[config.mk]
export PLATFORM = ihp-sg13g2
export DESIGN_NAME = shift_sched
export DESIGN_NICKNAME = d
export VERILOG_FILES = /design/src/rtl/shift_sched.sv
export SDC_FILE = /design/constraint.sdc
export NUM_CORES = 1
export LEC_CHECK = 0
export BUFFER_PORTS_ARGS = -buffer_cell sg13g2_buf_2
export CORE_UTILIZATION = 52
export DETAILED_ROUTE_END_ITERATION = 7
export GPL_ROUTABILITY_DRIVEN = 0
export PLACE_DENSITY = 0.77
export SYNTH_ARGS = -nofsm -noshare
export SYNTH_HDL_FRONTEND = slang
export SYNTH_SLANG_ARGS = --single-unit
[constraint.sdc]
create_clock -name clk -period 3.1 [get_ports clk]
set_clock_uncertainty 0.15 [all_clocks]
set_input_delay 0.775 -clock clk [delete_from_list [all_inputs] [get_ports clk]]
set_output_delay 0.775 -clock clk [all_outputs]
set_load 0.1 [all_outputs]
[src/rtl/shift_sched.sv]
// shift_sched: two-requester round-robin scheduler around a 32-bit shifter.
// Define SHIFT_BYPASS_EN to send amt==0 requests straight to RESP (latency 1).
module shift_sched #(
    parameter logic RR_INIT = 1'b0
) (
    input  logic        clk,
    input  logic        reset,
    input  logic        req0_valid,
    output logic        req0_ready,
    input  logic [31:0] req0_a,
    input  logic [4:0]  req0_amt,
    input  logic [1:0]  req0_op,
    input  logic        req1_valid,
    output logic        req1_ready,
    input  logic [31:0] req1_a,
    input  logic [4:0]  req1_amt,
    input  logic [1:0]  req1_op,
    output logic        resp_valid,
    output logic        resp_id,
    output logic [31:0] resp_data,
    input  logic        resp_ready,
    output logic        busy
);

    typedef enum logic [1:0] {
        IDLE = 2'd0,
        EXEC = 2'd1,
        RESP = 2'd2
    } state_t;

    state_t      r_state;
    state_t      w_next;
    logic        r_last;
    logic        r_id;
    logic        r_resp_id;
    logic [31:0] r_a;
    logic [4:0]  r_amt;
    logic [1:0]  r_op;
    logic [31:0] r_data;

    logic        w_any;
    logic        w_gid;
    logic        w_take;
    logic [31:0] w_sel_a;
    logic [4:0]  w_sel_amt;
    logic [1:0]  w_sel_op;
    logic [31:0] w_rev_in;
    logic [31:0] w_rev_sh;
    logic [31:0] w_sll;
    logic [31:0] w_srl;
    logic [31:0] w_sra;
    logic [31:0] w_result;

    // On contention the requester not granted last wins.
    assign w_any      = req0_valid | req1_valid;
    assign w_gid      = (req0_valid & req1_valid) ? ~r_last : req1_valid;
    assign w_take     = (r_state == IDLE) & ~reset & w_any;
    assign req0_ready = w_take & ~w_gid;
    assign req1_ready = w_take & w_gid;

    assign w_sel_a    = w_gid ? req1_a   : req0_a;
    assign w_sel_amt  = w_gid ? req1_amt : req0_amt;
    assign w_sel_op   = w_gid ? req1_op  : req0_op;

    assign resp_valid = (r_state == RESP);
    assign resp_id    = r_resp_id;
    assign resp_data  = r_data;
    assign busy       = (r_state != IDLE);

    always_comb begin
        w_rev_in = '0;
        w_sll    = '0;
        for (int i = 0; i < 32; i++) begin
            w_rev_in[i] = r_a[31-i];
        end
        w_rev_sh = w_rev_in >> r_amt;
        for (int i = 0; i < 32; i++) begin
            w_sll[i] = w_rev_sh[31-i];
        end
        w_srl = r_a >> r_amt;
        w_sra = $unsigned($signed(r_a) >>> r_amt);
        case (r_op)
            2'b01:   w_result = w_sll;
            2'b10:   w_result = w_sra;
            default: w_result = w_srl;
        endcase
    end

    always_ff @(posedge clk or posedge reset) begin
        if (reset) begin
            r_state <= IDLE;
        end else begin
            r_state <= w_next;
        end
    end

    always_comb begin
        w_next = r_state;
        unique case (r_state)
            IDLE: begin
                if (w_take) begin
`ifdef SHIFT_BYPASS_EN
                    w_next = (w_sel_amt == 5'd0) ? RESP : EXEC;
`else
                    w_next = EXEC;
`endif
                end
            end
            EXEC:    w_next = RESP;
            RESP:    if (resp_ready) w_next = IDLE;
            default: w_next = IDLE;
        endcase
    end

    always_ff @(posedge clk or posedge reset) begin
        if (reset) begin
            r_last    <= ~RR_INIT;
            r_id      <= 1'b0;
            r_resp_id <= 1'b0;
            r_a       <= '0;
            r_amt     <= '0;
            r_op      <= '0;
            r_data    <= '0;
        end else begin
            if (w_take) begin
                r_last <= w_gid;
                r_id   <= w_gid;
                r_a    <= w_sel_a;
                r_amt  <= w_sel_amt;
                r_op   <= w_sel_op;
`ifdef SHIFT_BYPASS_EN
                if (w_sel_amt == 5'd0) begin
                    r_data    <= w_sel_a;
                    r_resp_id <= w_gid;
                end
`endif
            end
            if (r_state == EXEC) begin
                r_data    <= w_result;
                r_resp_id <= r_id;
            end
        end
    end

endmodule

==> results.cfg, run 1 <==
[worst_setup_path]
worst_ep_arrival_time_ps = 1430
reg2reg_slack_ps = 1000
worstSetupStartpointType = input pin
path_max_fanout = 4
cp.required_ps = 2170
crit_slowest_cell = buf_2
path_class = input pin to primary output
crit_chain = buf_2 > nor2_1 > o21ai_1 > nor2_1 > buf_2
rr_startpoint = r_amt[2]$_DFFE_PP0P_
crit_path_end_kind = primary output
rr_worst_depth = 10
reg2reg_to = resp_data[26]$_DFFE_PP0P_
max_stage_delay_ps = 250

[clock_network]
clockRootBuffer = buf_8
ctsHtreeMaxLevel = 4
cts_setup_buffers = 0
cts-buffers-inserted = 17
cts.sinks = 76
hold_buffers = 0
clk_latency_ps = 300
cts_max_path_buffers = 2
path_clk_slew_ps = 30
cts_resized = 0
cts_tree = built

[power]
total_leakage_power_uw = 0.782
vdd_ir_drop_max_v = 0.00748
total_power_uw = 8770
powerDensity_nw_per_um2 = 548

[routing]
wl_per_cell_um = 32.7
firstDrtPassIters = 5
ant_nets = 0
drt-initial-drc-count = 627
finalWirelength_mm = 35.4
vias = 7849
drc = 0
viasPerCell = 7.23

[yosys]
synth_area_sq_um = 14500
synth_cells = 916
avgSynthCellArea_sq_um = 15.8
ys_seq_area_share_pct = 25.7
synth_warnings = 1
syn-num-nets = 999
ys_types = 32
yosys_most_used_dff = dfrbpq_1
postSynthRegisterBits = 76

[placement]
io_buffers = 119
dp_hpwl_mm = 29.4

[grt]
metal4_usage_pct = 1.24
use_metal3_pct = 19.1
overflow = 0
grt_max_degree = 17
grt_pass1_vias = 7859
antenna_found_initial = 0
track_usage_pct = 11.5
grt_pass1_wl_mm = 54.0
metal2_usage_pct = 26.5
top_usage_layer = Metal2

[layout]
n_fill_cell = 1486
area_growth_pct = 10.7
antenna_cells = 0
post_route_cells_drive_above_1_share_pct = 13.6
final_net_count = 1166

[timing]
period_needed_ps = 2350
setup_violations = 0
worst_slew_pin_slew_ps = 362
slew_headroom_pct = 85.5
hold_viol = 0
drv_fanout = 1
hold_ws_ps = 139
finalCritPeriodShare_pct = 75.9
finalSetupTns_ps = 0
slew_viol_final = 0
rsz0062_at_grt = false
fmax_mhz = 425

[worst_hold_path]
hp-class = flop to flop
hold_end = resp_data[5]$_DFFE_PP0P_
hp-start = resp_data[5]$_DFFE_PP0P_
hold_path_depth = 2

[floorplan]
initial_utilization_pct = 53.5
die_area_sq_um = 40800
taps = 0
die_w_um = 202
die_y_um = 202
rows = 43
boundaryPins = 120
core_sq_um = 27100

[flow_run]
cap_violations = 0

[status]
violations = fanout limit
status = complete, but fails checks
## cells by family (layout without fill, tap and decap cells)
logic type      after synthesis  after routing  synth area share, %
flops                        76             76                 25.7
buf+inv                     158            327                 11.2
mux                         157            157                 30.0
simple gates                286            286                 16.4
compound gates              239            239                 16.7
## worst max-delay path, delay by kind of cell
family	cells	cell delay (ps)
buf+inv	2	310
compound gates	1	130
simple gates	2	210
## through the flow
step           instances  utilization [%]  setup slack [ps]  cell area (sq um)
2_1_floorplan        916                -               312              14500
3_3_place_gp        1064             56.3               725              15300
3_5_place_dp        1064             56.3               725              15300
4_1_cts             1085             59.2               723              16000
5_1_grt             1085             59.2               689              16000
6_report            1085             59.2               748              16000
## flip-flops by register name, indices dropped and copies added, names as in the netlist
signal / cells
r_last: 1
resp_data: 32
resp_id: 1
r_op: 2
r_state: 2
r_amt: 5
r_a: 32
r_id: 1
## placed cells by master, fill, tap and decap left out, drive strengths merged, types with 4 or more instances in the layout
master,instances
buf,289
o21ai,89
nand2,83
mux2,82
a21oi,80
dfrbpq,76
mux4,75
nor2,70
and2,41
inv,38
a22oi,30
a221oi,28
nand3,23
nor3,16
nand2b,14
a21o,12
nor2b,12
or2,11
and3,5
nor4,4
nand4,4
## metal layers
| metal | share of wire, % | wire [um] |
|---|---|---|
| Metal2 | 44 | 15600 |
| Metal3 | 47 | 16500 |
| Metal5 | 0.17 | 62 |
| Metal4 | 9.2 | 3260 |
## worst max-delay path by stage
stage,start,end,slack (ps),cells past startpoint
global placement,reset,req1_ready,720,5
finish,reset,req1_ready,750,5
detailed placement,reset,req1_ready,730,5
floorplan,reset,req0_ready,310,6
CTS,reset,req1_ready,720,5
global route,reset,req1_ready,690,5
## cell usage after synthesis, types with 2 or more instances
master	count	area, sq um
nor4_1	4	43.5
a21o_1	12	152
dfrbpq_1	76	3720
nand2b_1	14	127
a21oi_1	79	717
mux2_1	80	1450
nor3_1	16	145
buf_8	12	283
nand4_1	4	43.5
buf_2	34	308
nor2_1	68	494
nand2_1	83	602
inv_2	2	14.5
nor2_2	2	21.8
buf_16	4	181
o21ai_1	89	807
nand3_1	23	209
nand3b_1	2	25.4
inv_1	32	174
mux4_1	75	2860
nor2b_1	12	109
or2_1	11	99.8
and3_1	5	63.5
buf_4	16	232
buf_1	58	421
mux2_2	2	39.9
a221oi_1	28	406
and2_1	40	363
a22oi_1	30	325
## area by class of cell
class | count | area (sq um) | area share [%]
multi-input combinational | 682 | 9140 | 57.1
sequential | 76 | 3720 | 23.2
inverter | 34 | 189 | 1.18
clock inverter | 4 | 21.8 | 0.136
timing repair buffer | 272 | 2200 | 13.7
clock buffer | 17 | 749 | 4.68
## where the power goes
part / switching (uW) / internal [uW]
Sequential: 267 / 1910
Combinational: 3240 / 2260
Clock: 328 / 776
Power figures use the tool's default switching activity.
==> run 2, diff against run 1 <==
ABC_AREA = 1   (was not set)
PLACE_DENSITY = 0.78   (was 0.77)
clock period = 2.5 ns   (was 3.1 ns; I/O delays follow)
==> run 2 against run 1 <==
Effect of this change:
- the flow still finishes with violations (fanout limit)
- power up 9.1%
- design area is 9.8% lower
- sequential power grew 22%
- first-iteration DRC count fell by 2.6%
- die area decreased by 11%
- via count is 2.1% higher
- synthesized area shrank 13%
- clock-buffer cell count did not move
- routed wire length is 11% lower
- combinational power grew 1%
- clock power up 25%
- register-to-register slack got worse by 450 ps
==> results.cfg, run 2 <==
[clock_network]
clk_latency_ps = 310
cts_tree = built
cts_resized = 0
ctsHtreeMaxLevel = 4
cts.sinks = 76
hold_buffers = 0
cts_max_path_buffers = 2
clockRootBuffer = buf_8
cts_setup_buffers = 0
cts-buffers-inserted = 17
path_clk_slew_ps = 30

[routing]
dr_wl_metal4_mm = 2.06
routedLengthmetal2_mm = 15.3
vias = 8011
dr_wl_metal3_mm = 14.1
ant_nets = 0
drt-initial-drc-count = 611
firstDrtPassIters = 5
finalWirelength_mm = 31.5
drc = 0
wl_per_cell_um = 24.1
viasPerCell = 6.12

[timing]
fmax_mhz = 470
setup_violations = 0
setup_slack_ps = 370
worst_slew_pin_slew_ps = 310
hold_viol = 0
slew_viol_final = 0
finalSetupTns_ps = 0
slew_headroom_pct = 87.6
drv_fanout = 1
period_needed_ps = 2130
finalCritPeriodShare_pct = 85.2
rsz0062_at_grt = false

[status]
violations = fanout limit
status = complete, but fails checks

[worst_setup_path]
path_class = input pin to primary output
crit_slowest_cell = nor2_1
crit_path_end_kind = primary output
worstSetupStartpoint = req0_valid
rr_startpoint = r_amt[0]$_DFFE_PP0P_
crit_chain = buf_2 > nor2_1 > nor3_1 > inv_2 > nor2_1 > buf_16
worstSetupStartpointType = input pin
path_common_cell = nor2_1
reg2reg_slack_ps = 550
reg2reg_to = resp_data[12]$_DFFE_PP0P_
endpoint = req0_ready
cp_num_buf_inv = 3
worst_ep_arrival_time_ps = 1350
cp.depth = 6
cp.required_ps = 1730
max_stage_delay_ps = 260
rr_worst_depth = 14
critPathTopFamily = simple AND/OR/NAND/NOR gates
path_max_fanout = 4

[layout]
post_route_cells_drive_above_1_share_pct = 13.9
mostFrequentLayoutCell = nand2_1
final_net_count = 1389
antenna_cells = 0
final_cell_mix = 395 x nand2_1, 168 x nand3_1, 120 x buf_2
area_growth_pct = 15.0

[worst_hold_path]
hp-class = flop to flop

[yosys]
yosys_most_used_dff = dfrbpq_1
synth_top_cell_by_area = dfrbpq_1
ys_seq_area_share_pct = 29.6
synth_area_sq_um = 12600
synth_cells = 1121
synth_warnings = 1
ys_types = 28
avgSynthCellArea_sq_um = 11.2
syn-num-nets = 1204
synth_most_common_cell = nand2_1
synth_common_cells = 395 x nand2_1, 168 x nand3_1, 78 x nor2_1, 76 x dfrbpq_1, 75 x o21ai_1
yosys-top-cells-area = dfrbpq_1 30%, nand2_1 23%, nand3_1 12%, o21ai_1 5.4%, a21oi_1 5.3%
postSynthRegisterBits = 76
synth_top_area_share_pct = 29.6

[power]
powerDensity_nw_per_um2 = 662
total_leakage_power_uw = 0.624
vdd_ir_drop_max_v = 0.0230

[floorplan]
die_area_sq_um = 36300
die_w_um = 190
initial_utilization_pct = 53.6
core_sq_um = 23400
taps = 0
die_y_um = 190
rows = 40
boundaryPins = 120

[grt]
overflow = 0
grt_max_degree = 17
grt_pass1_vias = 7812
track_usage_pct = 11.8
grt_pass1_wl_mm = 49.6
antenna_found_initial = 0

[placement]
pre_cts_slack_ps = 330
io_buffers = 119
dp_hpwl_mm = 26.4

[flow_run]
cap_violations = 0
[run 2: cell families (layout without fill, tap and decap cells)]
| family | Yosys count | count (layout) | synth area share (%) |
|---|---|---|---|
| and+or+nand+nor | 732 | 732 | 46.7 |
| AOI/OAI and AO/OA | 175 | 175 | 13.3 |
| buffers and inverters | 138 | 325 | 10.5 |
| DFF | 76 | 76 | 29.6 |
[run 2: stage by stage]
step / instance area (sq um) / utilization [%] / hold slack [ps] / cells / total power [uW]
final: 14500 / 61.7 / 142 / 1308 / 9570
after global routing: 14500 / 61.7 / 163 / 1308 / 10200
after CTS: 14500 / 61.7 / 146 / 1308 / 9490
after detailed placement: 13700 / 58.4 / 136 / 1287 / 8090
after global placement: 13700 / 58.3 / 135 / 1286 / 8040
after floorplan: 12600 / - / 120 / 1121 / 6910
[run 2: routing by layer]
layer	GRT usage, %	part of all wire [%]	vias up
Metal5	0	0.17	-
Metal1	-	-	4079
Metal4	0.504	6.5	4
Metal2	29.2	49	3608
Metal3	18.6	45	320
[run 2: worst min-delay path by stage]
| stage | from | to | depth (start not counted) |
|---|---|---|---|
| floorplan | r_id$_DFFE_PP0P_ | resp_id$_DFFE_PP0P_ | 2 |
| global placement | resp_data[8]$_DFFE_PP0P_ | resp_data[8]$_DFFE_PP0P_ | 2 |
| detailed placement | resp_data[21]$_DFFE_PP0P_ | resp_data[21]$_DFFE_PP0P_ | 2 |
| CTS | resp_data[21]$_DFFE_PP0P_ | resp_data[21]$_DFFE_PP0P_ | 2 |
| global route | resp_data[31]$_DFFE_PP0P_ | resp_data[31]$_DFFE_PP0P_ | 2 |
| finish | resp_data[21]$_DFFE_PP0P_ | resp_data[21]$_DFFE_PP0P_ | 2 |
[run 2: worst reg2reg max path: cells and delay by family, from the launching register on]
| kind | cells | stage delay [ps] |
|---|---|---|
| compound gates | 2 | 230 |
| buf+inv | 3 | 540 |
| simple gates | 9 | 630 |
| flops | 1 | 280 |
[run 2: final cells by class]
class / instances / area [sq um]
Fill cell: 1386 / 8990
Multi-Input combinational cell: 907 / 7530
Sequential cell: 76 / 3720
Timing Repair Buffer: 236 / 2020
Clock buffer: 17 / 749
Inverter: 68 / 405
Clock inverter: 4 / 21.8
[run 2: where the power goes]
| part | total, uW | switching [uW] | internal [uW] |
|---|---|---|---|
| Sequential | 2650 | 265 | 2390 |
| Combinational | 5560 | 3930 | 1630 |
| Clock | 1370 | 404 | 962 |
| Total | 9570 | 4600 | 4980 |
==> run 3, diff against run 2 <==
ABC_AREA = not set   (was 1)
CORE_UTILIZATION = 38   (was 52)
PLACE_DENSITY = 0.6   (was 0.78)
clock period = 2.7 ns   (was 2.5 ns; I/O delays follow)
==> run 3 against run 2 <==
Effect of this change:
- the flow still finishes with violations (fanout limit)
- combinational power is 15% higher
- via count is 3.2% lower
- largest cell class unchanged
- power is 6.3% higher
- cell count is 17% lower
- clock-buffer cell count stayed put
- non-clock buffer count is 34 higher
==> results.cfg, run 3 (synthesis gave the netlist of run 1 again) <==
[timing]
setup_violations = 0
rsz0062_at_grt = false
hold_ws_ps = 132
worst_slew_pin_slew_ps = 422
slew_headroom_pct = 83.2
setup_slack_ps = 478
finalCritPeriodShare_pct = 82.3
drv_fanout = 1
fmax_mhz = 450
finalSetupTns_ps = 0
slew_viol_final = 0
hold_viol = 0
period_needed_ps = 2220

[layout]
n_fill_cell = 2401
multiInputGateArea_sq_um = 9140
antenna_cells = 0
regArea_sq_um = 3720
area_growth_pct = 10.7
design_area_sq_um = 16000
post_route_cells_drive_above_1_share_pct = 14.4
mostFrequentLayoutCell = buf_1
final_net_count = 1164
utilization_pct = 42.6
final_cell_mix = 139 x buf_1, 131 x buf_2, 89 x o21ai_1

[power]
powerDensity_nw_per_um2 = 635
total_leakage_power_uw = 1.42
vdd_ir_drop_max_v = 0.0227

[floorplan]
core_sq_um = 37600
die_y_um = 230
die_area_sq_um = 53000
initial_utilization_pct = 38.5
rows = 51
taps = 0
boundaryPins = 120
die_w_um = 230

[worst_setup_path]
worstSetupStartpointType = input pin
cp.required_ps = 1880
path_max_fanout = 6
worst_ep_arrival_time_ps = 1400
path_class = input pin to primary output
crit_path_end_kind = primary output

[clock_network]
cts_max_path_buffers = 2
clockRootBuffer = buf_8
path_clk_slew_ps = 30
hold_buffers = 0
clk_latency_ps = 300
cts_tree = built
ctsHtreeMaxLevel = 4
cts_resized = 0
cts-buffers-inserted = 17
cts.sinks = 76
cts_setup_buffers = 0

[grt]
grt_pass1_vias = 7955
overflow = 0
track_usage_pct = 9.46
antenna_found_initial = 0
grt_pass1_wl_mm = 56.5
grt_max_degree = 17

[routing]
ant_nets = 0
drc = 0
wl_per_cell_um = 35.3
drt-initial-drc-count = 535
vias = 7754
finalWirelength_mm = 38.3
firstDrtPassIters = 5
viasPerCell = 7.16

[placement]
io_buffers = 119
dp_hpwl_mm = 31.4
placed_area_sq_um = 15300
pre_cts_slack_ps = 476

[status]
status = complete, but fails checks
violations = fanout limit

[flow_run]
cap_violations = 0

[worst_hold_path]
hp-class = flop to flop
[run 3: cell types whose count changed in the layout (fill, tap and decap cells not counted), moves of 23 or more]
| cell | change |
|---|---|
| mux2_1 | +80 |
| nand2_1 | -312 |
| inv_1 | -23 |
| buf_1 | +26 |
| nand3_1 | -145 |
| mux4_1 | +75 |
| a221oi_1 | +27 |
[run 3: critical path: stages]
cell and delay [ps]:
buf_2 60, nor2_1 70, o21ai_1 180, nor2_1 150, buf_2 250
[run 3: power breakdown]
part           switching [uW]  total, uW  internal (uW)
Sequential                305       2490           2190
Combinational            3810       6410           2600
Clock                     390       1280            891
Total                    4500      10200           5680
[run 3: final timing paths]
check | start | to | slack (ps) | depth (start not counted)
max | reset | req1_ready | 480 | 5
min | resp_data[12]$_DFFE_PP0P_ | resp_data[12]$_DFFE_PP0P_ | 130 | 2
max reg2reg | r_amt[0]$_DFFE_PP0P_ | resp_data[15]$_DFFE_PP0P_ | 640 | 8
min reg2reg | resp_data[12]$_DFFE_PP0P_ | resp_data[12]$_DFFE_PP0P_ | 130 | 2
max in group asynchronous | reset | resp_data[18]$_DFFE_PP0P_ | 1220 | 4
min in group asynchronous | reset | r_last$_DFFE_PP1P_ | 630 | 2
[run 3: final cells by class]
cell class / count / area share [%]
Multi-Input combinational cell: 682 / 57.1
Sequential cell: 76 / 23.2
Timing Repair Buffer: 270 / 13.7
Clock buffer: 17 / 4.68
Inverter: 34 / 1.18
Clock inverter: 4 / 0.136
[run 3: per-stage QoR]
step | instances | total power, uW
6_report | 1083 | 10200
5_1_grt | 1083 | 10700
4_1_cts | 1083 | 10100
3_5_place_dp | 1062 | 8800
3_3_place_gp | 1062 | 8770
2_1_floorplan | 916 | 7510
[run 3: routing by layer]
layer   wire (um)  vias up  global-route usage, %
Metal1          -     3792                      -
Metal2      17000     3668                   20.5
Metal3      19200      290                   17.0
Metal4       2070        4                  0.595
Metal5         61        -                      0
